File: src/rtl/vote_collector.sv
// Ballot collector: gathers one vote per voter slot and presents
// the packed ballot vector to the tally stage with a valid/ack handshake.
module vote_collector #(
  parameter int N = 2,
  parameter int M = 2,
  parameter logic [N-1:0] DEFAULT_VOTE = '0
) (
  input  logic               clk,
  input  logic               rst,
  input  logic               vote_valid,
  output logic               vote_ready,
  input  logic [N-1:0]       vote_in,
  input  logic [M-1:0]       voter_id,
  input  logic               close,
  output logic [(2**M)*N-1:0] ballot,
  output logic               ballot_valid,
  input  logic               ballot_ack,
  output logic               dup_err,
  output logic [M:0]         count
);

  localparam int V = 2 ** M;
  localparam int W = V * N;

  typedef enum logic {COLLECT, FULL} state_t;

  state_t         state_q, state_d;
  logic [W-1:0]   ballot_q, ballot_d;
  logic [V-1:0]   voted_q, voted_d;
  logic [M:0]     count_q, count_d;
  logic           valid_q, valid_d;
  logic           dup_q, dup_d;
  logic           hs;

  assign hs = vote_valid && (state_q == COLLECT);

  always_comb begin
    state_d  = state_q;
    ballot_d = ballot_q;
    voted_d  = voted_q;
    count_d  = count_q;
    valid_d  = valid_q;
    dup_d    = 1'b0;
    unique case (state_q)
      COLLECT: begin
        if (hs) begin
          if (voted_q[voter_id]) begin
            dup_d = 1'b1;
          end else begin
            for (int i = 0; i < V; i++)
              if (voter_id == M'(i))
                ballot_d[i*N +: N] = vote_in;
            voted_d[voter_id] = 1'b1;
            count_d = count_q + (M+1)'(1);
          end
        end
        if (close || count_d == (M+1)'(V)) begin
          state_d = FULL;
          valid_d = 1'b1;
          // Slots never voted get the default, after this cycle's vote lands
          if (close)
            for (int i = 0; i < V; i++)
              if (!voted_d[i])
                ballot_d[i*N +: N] = DEFAULT_VOTE;
        end
      end
      FULL: begin
        if (ballot_ack) begin
          state_d  = COLLECT;
          ballot_d = '0;
          voted_d  = '0;
          count_d  = '0;
          valid_d  = 1'b0;
        end
      end
      default: state_d = COLLECT;
    endcase
  end

  always_ff @(posedge clk or negedge rst) begin
    if (!rst) begin
      state_q  <= COLLECT;
      ballot_q <= '0;
      voted_q  <= '0;
      count_q  <= '0;
      valid_q  <= 1'b0;
      dup_q    <= 1'b0;
    end else begin
      state_q  <= state_d;
      ballot_q <= ballot_d;
      voted_q  <= voted_d;
      count_q  <= count_d;
      valid_q  <= valid_d;
      dup_q    <= dup_d;
    end
  end

  assign vote_ready   = (state_q == COLLECT);
  assign ballot       = ballot_q;
  assign ballot_valid = valid_q;
  assign dup_err      = dup_q;
  assign count        = count_q;

endmodule

File: config.mk
export PLATFORM = ihp-sg13g2
export DESIGN_NAME = vote_collector
export DESIGN_NICKNAME = d
export VERILOG_FILES = /design/src/rtl/vote_collector.sv
export SDC_FILE = /design/constraint.sdc
export NUM_CORES = 1
export LEC_CHECK = 0
export ABC_CLOCK_PERIOD_IN_PS = 1300
export BUFFER_PORTS_ARGS = -buffer_cell sg13g2_buf_2
export CAP_MARGIN = 20
export CORE_AREA = 18 18 81 84
export CTS_BUF_LIST = sg13g2_buf_8
export CTS_CLUSTER_DIAMETER = 150
export CTS_CLUSTER_SIZE = 8
export DETAILED_ROUTE_END_ITERATION = 8
export DIE_AREA = 0 0 99 102
export HOLD_SLACK_MARGIN = 0.08
export PLACE_DENSITY = 0.75
export SKIP_CTS_REPAIR_TIMING = 1
export SLEW_MARGIN = 10
export SYNTH_ARGS = -nofsm -noshare
export SYNTH_HDL_FRONTEND = slang
export SYNTH_SLANG_ARGS = --single-unit
File: constraint.sdc
create_clock -name clk -period 1.3 [get_ports clk]
set_clock_uncertainty 0.2 [all_clocks]
set_input_delay 0.065 -clock clk [delete_from_list [all_inputs] [get_ports clk]]
set_output_delay 0.065 -clock clk [all_outputs]
set_load 0.02 [all_outputs]
# After elaboration in Yosys (flattened, before gate mapping)
# Cells that the tools add are included.
[totals]
regBits = 18
input_bits = 9
out_inout_bits = 14
elab_cells = 59
[op_classes]
add_sub_neg = 1
order_cmp = 2
eq_ne = 6
muxes = 37
n_bitwise = 2
reduce_logical = 5
[op_table]
columns = ["op", "count"]
rows = [
  ["$mux W8", 5],
  ["$mux W2", 8],
  ["$mux W4", 4],
  ["$pmux W8 S2", 1],
  ["$mux W3", 4],
  ["$mux W1", 9],
  ["$pmux W4 S2", 1],
  ["$pmux W3 S2", 1],
  ["$eq A2 B2 Y1 const B", 2],
  ["$or A4 B4 Y4", 1],
  ["$pmux W1 S2", 2],
  ["$add A3 B1 Y3 const B", 1],
  ["$eq A3 B3 Y1 const B", 1],
  ["$lt A2 B3 Y1 const B", 1],
  ["$bmux W1 S2", 1],
  ["$demux W1 S2", 1],
  ["$eq A2 B1 Y1 const B", 1],
  ["$ge A2 B1 Y1 const B", 1],
  ["$logic_and A1 B1 Y1", 2],
  ["$logic_not A2 Y1", 1],
  ["$ne A2 B1 Y1 const B", 1],
  ["$ne A2 B2 Y1 const B", 1],
  ["$reduce_and A2 Y1", 1],
  ["$logic_or A1 B1 Y1", 1],
  ["$not A1 Y1", 1],
]

# Depth between registers and ports, before layout
# Gate-level depths: netlist (run 1).
[depth]
word_depth = 12
ltp_mapped = 5
ltp_nobuf = 4

# Worst setup path before layout (run 1)
# Ideal clock, no wire load.
[synth_path]
path_type = "register to register"
startpoint = "register state_q"
endpoint = "register ballot_q[2] (netlist: ballot[2])"
setup_time_ns = 0.127
arrival_ns = 0.808
path_slack_ns = 0.165
stages_incl_launch_ff = 6
n_path_buf = 1
period_less_slack_ns = 1.135
path_cell_list = "dfrbpq_1 -> buf_8 -> nand2b_2 -> nor3_2 -> mux2_2 -> o21ai_1"
[synth_between]
elab_chain_len = 8
elab_cells_between_ends = 14
classes_between = "2 x eq/ne; 9 x mux; 1 x bitwise; 2 x reduce/logical"
[synth_lines]
columns = ["item", "line", "rtl"]
rows = [
  ["from (decl)", "27", "state_t state_q, state_d;"],
  ["from (signal assigned)", "89", "state_q <= state_d;"],
  ["$not A1 Y1", "-", ""],
  ["$logic_and A1 B1 Y1", "35", "assign hs = vote_valid && (state_q == COLLECT);"],
  ["$mux W3 or $mux W4 (tied branches)", "46", "if (hs) begin"],
  ["$mux W3 or $mux W4 (tied branches)", "44", "unique case (state_q)"],
  ["$eq A3 B3 Y1 or $mux W2 (tied branches)", "57, 63", ""],
  ["$logic_or A1 B1 Y1 or $mux W8 (tied branches)", "57, 61", ""],
  ["$mux W8", "57", "if (close || count_d == (M+1)'(V)) begin"],
  ["$pmux W8 S2", "44", ""],
  ["to (signal assigned)", "90", "ballot_q <= ballot_d;"],
  ["to (decl)", "28", "logic [W-1:0] ballot_q, ballot_d;"],
]
# Several ways; a longest one is shown, not always the timed one. The select of a mux whose other input is x is not followed.
# A chain may end at the register's enable or synchronous reset.

# Worst setup path after layout (run 1)
[layout_path]
startpoint = "input port ballot_ack"
endpoint = "register ballot_q[5] (netlist: ballot[5])"
[layout_between]
elab_chain_len = 1
[layout_lines]
columns = ["item", "line", "rtl"]
rows = [
  ["from (decl)", "17", "input logic ballot_ack,"],
  ["$ne A2 B2 Y1 (no source line)", "-", ""],
]
# No other way between the ends.

==> results.md, run 1 <==
- Outcome: finished, final reports clean
- Post-DP HPWL: 2760 um
- DRC: 0
- RSZ-0062 raised after global routing: no
- Buf+Inv Stages, Crit Path: 3
- Root Buffer Master: buf_8
- Max IR drop VDD: 0.00597 V
- Initial antenna violation count: 0
- WP data arrival: 1.04 ns
- F_max: 0.810 GHz
- Crit-path cells: dlygate4sd3_1, buf_2, nand2_1, buf_1, o21ai_1, mux2_1, o21ai_1
- Crit-path max cell delay: 0.36 ns
- Die Width: 99 um
- Synthesized flop and latch total: 18
- Antenna-violating nets left: 0
- TNS Setup: 0 ns
- Slowest CP cell: dlygate4sd3_1
- CP most frequent cell: o21ai_1
- Worst-Skew Late Latency: 0.14 ns
- Htree depth: 2
- Vias in the first global route: 882
- Fillers: 227
- GRT Resource Usage Total: 5.17%
- Worst Tran Pin Value: 0.271 ns
- # diodes: 0
- First-pass GRT wire length: 5620 um
- Synth cell types: 25
- Final RePlAce weighted congestion: 0.455
- Share of post-route cells with drive strength above 1: 23.3%
- CTS buffer count: 5
- Critical path endpoint category: flip-flop
- WS Path Type: in -> reg
- Syn nets: 117
- Final Max Tran Viols: 0
- Pins over their fanout limit: 0
- CP top delay family: buffers and inverters
- # rows: 17
- Max Buffers Root-to-Sink: 2
- Final Hold Fails: 0
- Total chip power: 2.20 mW
- Starting Density: 46.2%
- CP Data Required Time: 1.11 ns
- Overall routed net length: 3620 um
- Total die area: 10100 um2
- Largest net degree at the start of global routing: 9
- PwrDens: 957 nW/um2
- Yosys warns: 1
- DRT iter0 DRCs: 73
- Crit start category: primary input
- P&R area growth vs syn: 24.1%
- Vias per std cell: 5.94
- # nets final: 159
- Core area: 4010 um2
- Maximum capacitance violations: 0
- Final cycle utilization of the critical path: 95.0%
- Crit path max fanout: 7
- Port bufs: 22
- Gr ovfl total: 0
- Clock-pin slew on the worst setup and hold paths: 0.02 ns
- CTS tree: done
- Rel. slew slack: 89.2%
- Synth Area per Inst: 17.1 um2
- Seq/Total Area, Yosys: 47.6%
- I/O pins: 23
- Hold Path Class: in -> reg
- Synth Instances: 108
- Tap Count: 0
- P_leak: 120 nW
- Tmin final: 1.23 ns
- # clock sinks: 18
- Synthesized cell area: 1850 um2
- Vias: 891
- Wire per inst: 24.1 um
- TritonRoute pass-1 iters: 4
- Synth Flop Type: dfrbpq_1
- Die Span Y: 102 um
- Finish-stage setup viols: 0
==> logic make-up after synthesis <==
logic type             after synthesis  synth area share (%)
AO/OA/AOI/OAI                       22                  12.4
multiplexers                         5                  7.16
flip-flops                          18                  47.6
AND/OR/NAND/NOR                     46                  24.8
buffers and inverters               17                  7.94
==> state kept, by name (all words and copies together) (netlist names) <==
register	count
state_q	1
ballot	8
dup_err	1
ballot_valid	1
voted_q	4
count	3
==> worst min-delay path: cells and delay by family <==
kind / cells / cell delay, ns
and+or+nand+nor: 2 / 0.16
buffers and inverters: 1 / 0.08
AOI/OAI and AO/OA: 1 / 0.08
==> metrics by stage <==
step	hold WS (ns)	cell area, um2	worst slack [ns]	cells	utilization [%]
final	0.0857	2300	0.0653	150	57.3
after global routing	0.106	2300	0.0201	150	57.3
after CTS	-0.0568	2170	0.145	142	54.0
after detailed placement	0.0878	2040	0.158	135	50.8
after global placement	0.0837	2040	0.165	135	50.8
after floorplan	-0.0380	1850	0.165	108	-
==> cell type report <==
class,instances,area (um2),share of cell area (%)
Clock buffer,5,118,5.13
Clock inverter,2,10.9,0.474
Inverter,14,76.2,3.32
Multi-Input combinational cell,73,822,35.8
Sequential cell,18,882,38.4
Timing Repair Buffer,38,388,16.9
==> cell usage in the layout (no fill, tap or decap), drive strengths merged <==
master	count
nor2b	4
a22oi	1
inv	16
dfrbpq	18
nand2	11
dlygate4sd3	8
or4	2
nor3	5
a21o	8
mux4	2
nand3	6
or2	1
and2	2
nand3b	2
nand2b	5
mux2	3
or3	1
o21ai	12
buf	35
a21oi	1
nor2	4
nand4	3
==> cell usage after synthesis, types with 2 or more instances <==
master | number | share of area, %
nor2b_1 | 2 | 0.98
nor2b_2 | 2 | 1.4
or4_1 | 2 | 1.6
buf_8 | 3 | 3.8
mux2_1 | 2 | 2.0
o21ai_1 | 12 | 5.9
nor3_2 | 4 | 3.5
mux4_1 | 2 | 4.1
nor2_1 | 4 | 1.6
inv_1 | 14 | 4.1
nand4_1 | 3 | 1.8
nand2b_1 | 4 | 2.0
and2_1 | 2 | 0.98
nand3_1 | 6 | 2.9
nand2_1 | 11 | 4.3
nand3b_1 | 2 | 1.4
dfrbpq_1 | 18 | 48
a21o_1 | 8 | 5.5
==> path summary, 6_finish.rpt <==
check	startpoint	end	slack, ns	depth (start not counted)
max	ballot_ack	ballot[5]$_DFFE_PN0P_	0.07	7
min	vote_valid	voted_q[1]$_DFFE_PN0P_	0.09	4
max reg2reg	state_q$_DFF_PN0_	dup_err$_DFF_PN0_	0.12	3
min reg2reg	ballot[4]$_DFFE_PN0P_	ballot[4]$_DFFE_PN0P_	0.09	2
max in group asynchronous	rst	dup_err$_DFF_PN0_	0.34	3
min in group asynchronous	rst	voted_q[3]$_DFFE_PN0P_	0.30	2
==> layer usage <==
layer   vias up  share of wire, %  routed length (um)  global-route usage (%)
Metal1      467                 -                   -                       -
Metal4        0               4.0                 144                   0.188
Metal2      395                60                2180                    15.0
Metal3       29                36                1290                    6.47
Metal5        -                 0                   0                       0
==> power by group <==
group	total [mW]	internal, mW	switching (mW)
Combinational	0.660	0.304	0.356
Clock	0.431	0.287	0.143
Sequential	1.11	1.00	0.107
Total	2.20	1.59	0.607
Power figures use the tool's default switching activity.
==> run 2, diff against run 1 <==
CTS_BUF_LIST = not set   (was sg13g2_buf_8)
==> results.md, run 2 (synthesis gave the netlist of run 1 again) <==
- TNS Setup: 0 ns
- GRT Resource Usage Total: 5.20%
- Share of post-route cells with drive strength above 1: 23.0%
- P_leak: 123 nW
- Htree depth: 2
- Outcome: finished, final reports clean
- Critical path endpoint category: flip-flop
- Reg2Reg Setup Slack: 0.13 ns
- Vias per std cell: 6.01
- DRT iter0 DRCs: 88
- Max Buffers Root-to-Sink: 2
- Tap Count: 0
- Worst hold slack: 0.0693 ns
- Root Buffer Master: buf_2
- RSZ-0062 raised after global routing: no
- Port bufs: 22
- P&R area growth vs syn: 22.0%
- Fillers: 221
- Antenna-violating nets left: 0
- Total chip power: 1.96 mW
- Pins over their fanout limit: 0
- Metal4 WL: 258 um
- Crit start category: primary input
- Worst Tran Pin Value: 0.271 ns
- Final cycle utilization of the critical path: 95.3%
- # diodes: 0
- WP data arrival: 1.11 ns
- Die Width: 99 um
- CTS tree: done
- # rows: 17
- Overall routed net length: 3670 um
- Top Metal Used: Metal4
- Initial antenna violation count: 0
- DRT Metal2 WL: 2150 um
- Rel. slew slack: 89.2%
- Final Hold Fails: 0
- Max reg flops: 8
- Most common cell after layout, fill and taps aside: buf_2
- Max IR drop VDD: 0.00419 V
- Seq. cell area: 882 um2
- Crit path max fanout: 7
- # clock sinks: 18
- Finish-stage setup viols: 0
- F_max: 0.807 GHz
- Tmin final: 1.24 ns
- Hold Path Class: in -> reg
- I/O pins: 23
- Clock-pin slew on the worst setup and hold paths: 0.06 ns
- Total die area: 10100 um2
- Final Max Tran Viols: 0
- Maximum capacitance violations: 0
- CP Data Required Time: 1.17 ns
- First-pass GRT wire length: 5590 um
- Die Span Y: 102 um
- Vias: 914
- Most frequent cells in the layout: 27 x buf_2, 18 x dfrbpq_1, 16 x inv_1, 12 x o21ai_1, 11 x nand2_1
- WL Metal3: 1270 um
- Wire per inst: 24.2 um
- DRC: 0
- TritonRoute pass-1 iters: 4
- Starting Density: 46.2%
- Vias in the first global route: 875
- CTS buffer count: 5
- Core area: 4010 um2
- Final RePlAce weighted congestion: 0.455
- Area of the multi-input gates: 822 um2
- PwrDens: 867 nW/um2
- Gr ovfl total: 0
- Worst-Skew Late Latency: 0.19 ns
- WS Path Type: in -> reg
- Largest net degree at the start of global routing: 9
- # nets final: 161
- Post-DP HPWL: 2760 um
run 2: changes by cell type in the layout (fill, tap and decap cells not counted), sizes merged:
cell,change
dlygate4sd3,+2
run 2: critical path: stages:
cell,delay [ns]
dlygate4sd3_1,0.36
buf_2,0.09
nand2_1,0.05
buf_1,0.16
o21ai_1,0.10
o21ai_1,0.14
a21o_1,0.15
run 2: area by class of cell:
cell class	count	area share (%)
Inverter	14	3.38
Multi-Input combinational cell	73	36.4
Clock inverter	2	0.482
Clock buffer	5	2.01
Sequential cell	18	39.1
Timing Repair Buffer	40	18.6
run 2: path summary, 6_finish.rpt:
check                                 startpoint                     to  cells after the start
min in group asynchronous                    rst  ballot[0]$_DFFE_PN0P_                      2
setup / recovery                      ballot_ack  ballot[1]$_DFFE_PN0P_                      7
hold / removal                       voter_id[0]   count[0]$_DFFE_PN0P_                      4
setup reg to reg               state_q$_DFF_PN0_  ballot[3]$_DFFE_PN0P_                      4
hold reg to reg            ballot[4]$_DFFE_PN0P_  ballot[4]$_DFFE_PN0P_                      2
max in group asynchronous                    rst  ballot[2]$_DFFE_PN0P_                      3
run 2: layer usage:
metal	vias up	track usage (%)
Metal3	47	6.47
Metal2	395	15.0
Metal5	-	0
Metal4	0	0.235
Metal1	472	-
run 2: through the flow:
step	util, %	worst slack (ns)	instance area (um2)	std cells
after floorplan	-	0.165	1850	108
after global placement	50.8	0.165	2040	135
after detailed placement	50.8	0.158	2040	135
after CTS	52.2	0.129	2090	142
after global routing	56.3	0.0140	2260	152
final	56.3	0.0611	2260	152
run 2: power by group:
part	switching (mW)	total (mW)	internal (mW)
combinational	0.359	0.659	0.300
sequential	0.106	1.10	0.995
clock	0.116	0.197	0.0808
total	0.581	1.96	1.38
==> run 3, diff against run 2 <==
SETUP_SLACK_MARGIN = 0.3   (was not set)
==> results.md, run 3 (synthesis gave the netlist of run 1 again) <==
- P&R area growth vs syn: 24.3%
- Htree depth: 2
- GRT Resource Usage Total: 4.86%
- Worst-Skew Late Latency: 0.19 ns
- Max reg flops: 8
- Total chip power: 2.01 mW
- Final Hold Fails: 3
- # nets final: 166
- Starting Density: 46.2%
- Critical path endpoint category: flip-flop
- Sw Pwr: 0.593 mW
- PnR worst setup slack: 0.103 ns
- Initial antenna violation count: 0
- TNS Setup: 0 ns
- Port bufs: 22
- Max IR drop VDD: 0.00563 V
- # rows: 17
- F_max: 0.835 GHz
- Fillers: 236
- First-pass GRT wire length: 5240 um
- Min-delay src: voter_id[1]
- Crit start category: flip-flop
- CTS buffer count: 5
- Vias in the first global route: 892
- WS Path Type: reg -> reg
- P_leak: 117 nW
- # diodes: 0
- Largest net degree at the start of global routing: 9
- Pre-CTS setup slack: 0.123 ns
- Register share of total power: 55.5%
- TritonRoute pass-1 iters: 4
- Crit. Startpoint: state_q$_DFF_PN0_
- Vias per std cell: 5.84
- Finish-stage setup viols: 0
- Internal power: 1.41 mW
- WP data arrival: 1.06 ns
- RSZ-0062 raised after global routing: yes
- DRC: 0
- Worst hold slack: -0.0475 ns
- Antenna-violating nets left: 0
- Final RePlAce weighted congestion: 0.451
- Most frequent cells in the layout: 28 x buf_2, 15 x inv_1, 14 x dfrbpq_1, 14 x buf_1, 12 x o21ai_1
- Total die area: 10100 um2
- Metal4 WL: 121 um
- Die Width: 99 um
- Top Metal Used: Metal4
- # clock sinks: 18
- WL Metal3: 1420 um
- Seq. cell area: 889 um2
- Vias: 917
- Worst Tran Pin Value: 0.231 ns
- Area of the multi-input gates: 840 um2
- Die Span Y: 102 um
- Rel. slew slack: 90.8%
- Share of post-route cells with drive strength above 1: 29.9%
- Tmin final: 1.20 ns
- Sw frac: 29.6%
- DRT Metal2 WL: 2010 um
- Pins over their fanout limit: 0
- Final Max Tran Viols: 0
- Comb pwr share: 34.4%
- DRT iter0 DRCs: 70
- Final cycle utilization of the critical path: 92.1%
- Root Buffer Master: buf_2
- CP Data Required Time: 1.16 ns
- I/O pins: 23
- Clock-pin slew on the worst setup and hold paths: 0.07 ns
- Tap Count: 0
- Reg-to-reg startpoint: state_q$_DFF_PN0_
- Core area: 4010 um2
- Hold Path Class: in -> reg
- Failing checks: hold timing
- CTS tree: done
- Most common cell after layout, fill and taps aside: buf_2
- Clock share of power: 10.2%
- Maximum capacitance violations: 0
- PwrDens: 872 nW/um2
- Outcome: complete, but fails checks
- Overall routed net length: 3560 um
- Gr ovfl total: 0
- Post-DP HPWL: 2470 um
- Max Buffers Root-to-Sink: 2
- Crit path max fanout: 7
- Wire per inst: 22.7 um
## run 3: cell types whose count changed in the layout (fill, tap and decap cells not counted), sizes merged
| cell | delta |
|---|---|
| buf | +9 |
| dlygate4sd3 | -4 |
## run 3: through the flow
| stage | cells | hold slack, ns | area (um2) | utilization [%] |
|---|---|---|---|---|
| after floorplan | 108 | -0.0380 | 1850 | - |
| after global placement | 133 | 0.0496 | 2030 | 50.5 |
| after detailed placement | 133 | 0.0523 | 2030 | 50.5 |
| after CTS | 140 | -0.150 | 2080 | 51.9 |
| after global routing | 157 | -0.0486 | 2300 | 57.4 |
| final | 157 | -0.0475 | 2300 | 57.4 |
## run 3: final cells by class
type | instances | share of cell area (%)
flip-flops and latches | 18 | 38.6
clock buffers | 5 | 1.97
multi-input cells | 73 | 36.5
repair buffers | 45 | 19.0
clock inverters | 2 | 0.473
inverters | 14 | 3.39
## run 3: path summary, 6_finish.rpt
path | slack, ns | cells after the start | endpoint
setup / recovery | 0.10 | 4 | ballot[5]$_DFFE_PN0P_
hold / removal | -0.05 | 3 | voted_q[0]$_DFFE_PN0P_
setup reg to reg | 0.10 | 4 | ballot[5]$_DFFE_PN0P_
hold reg to reg | 0.11 | 2 | ballot[3]$_DFFE_PN0P_
max in group asynchronous | 0.38 | 3 | voted_q[3]$_DFFE_PN0P_
min in group asynchronous | 0.23 | 2 | ballot[5]$_DFFE_PN0P_
## run 3: per-layer routing
metal / GRT usage [%] / vias up
Metal5: 0 / -
Metal4: 0 / 0
Metal3: 6.76 / 19
Metal2: 13.4 / 418
Metal1: - / 480
## run 3: power by group through the flow
stage          Combinational [mW]  Clock, mW  Sequential, mW
5_1_grt                     0.758      0.238            1.13
6_report                    0.690      0.204            1.11
2_1_floorplan               0.410          0            1.15
4_1_cts                     0.618      0.213            1.10
3_5_place_dp                0.615          0            1.12
3_3_place_gp                0.608          0            1.11
## run 3: critical path: stages (launching register included)
cell	delay [ns]
dfrbpq_2	0.21
nand2b_2	0.19
nor3_2	0.17
mux2_1	0.21
o21ai_1	0.09
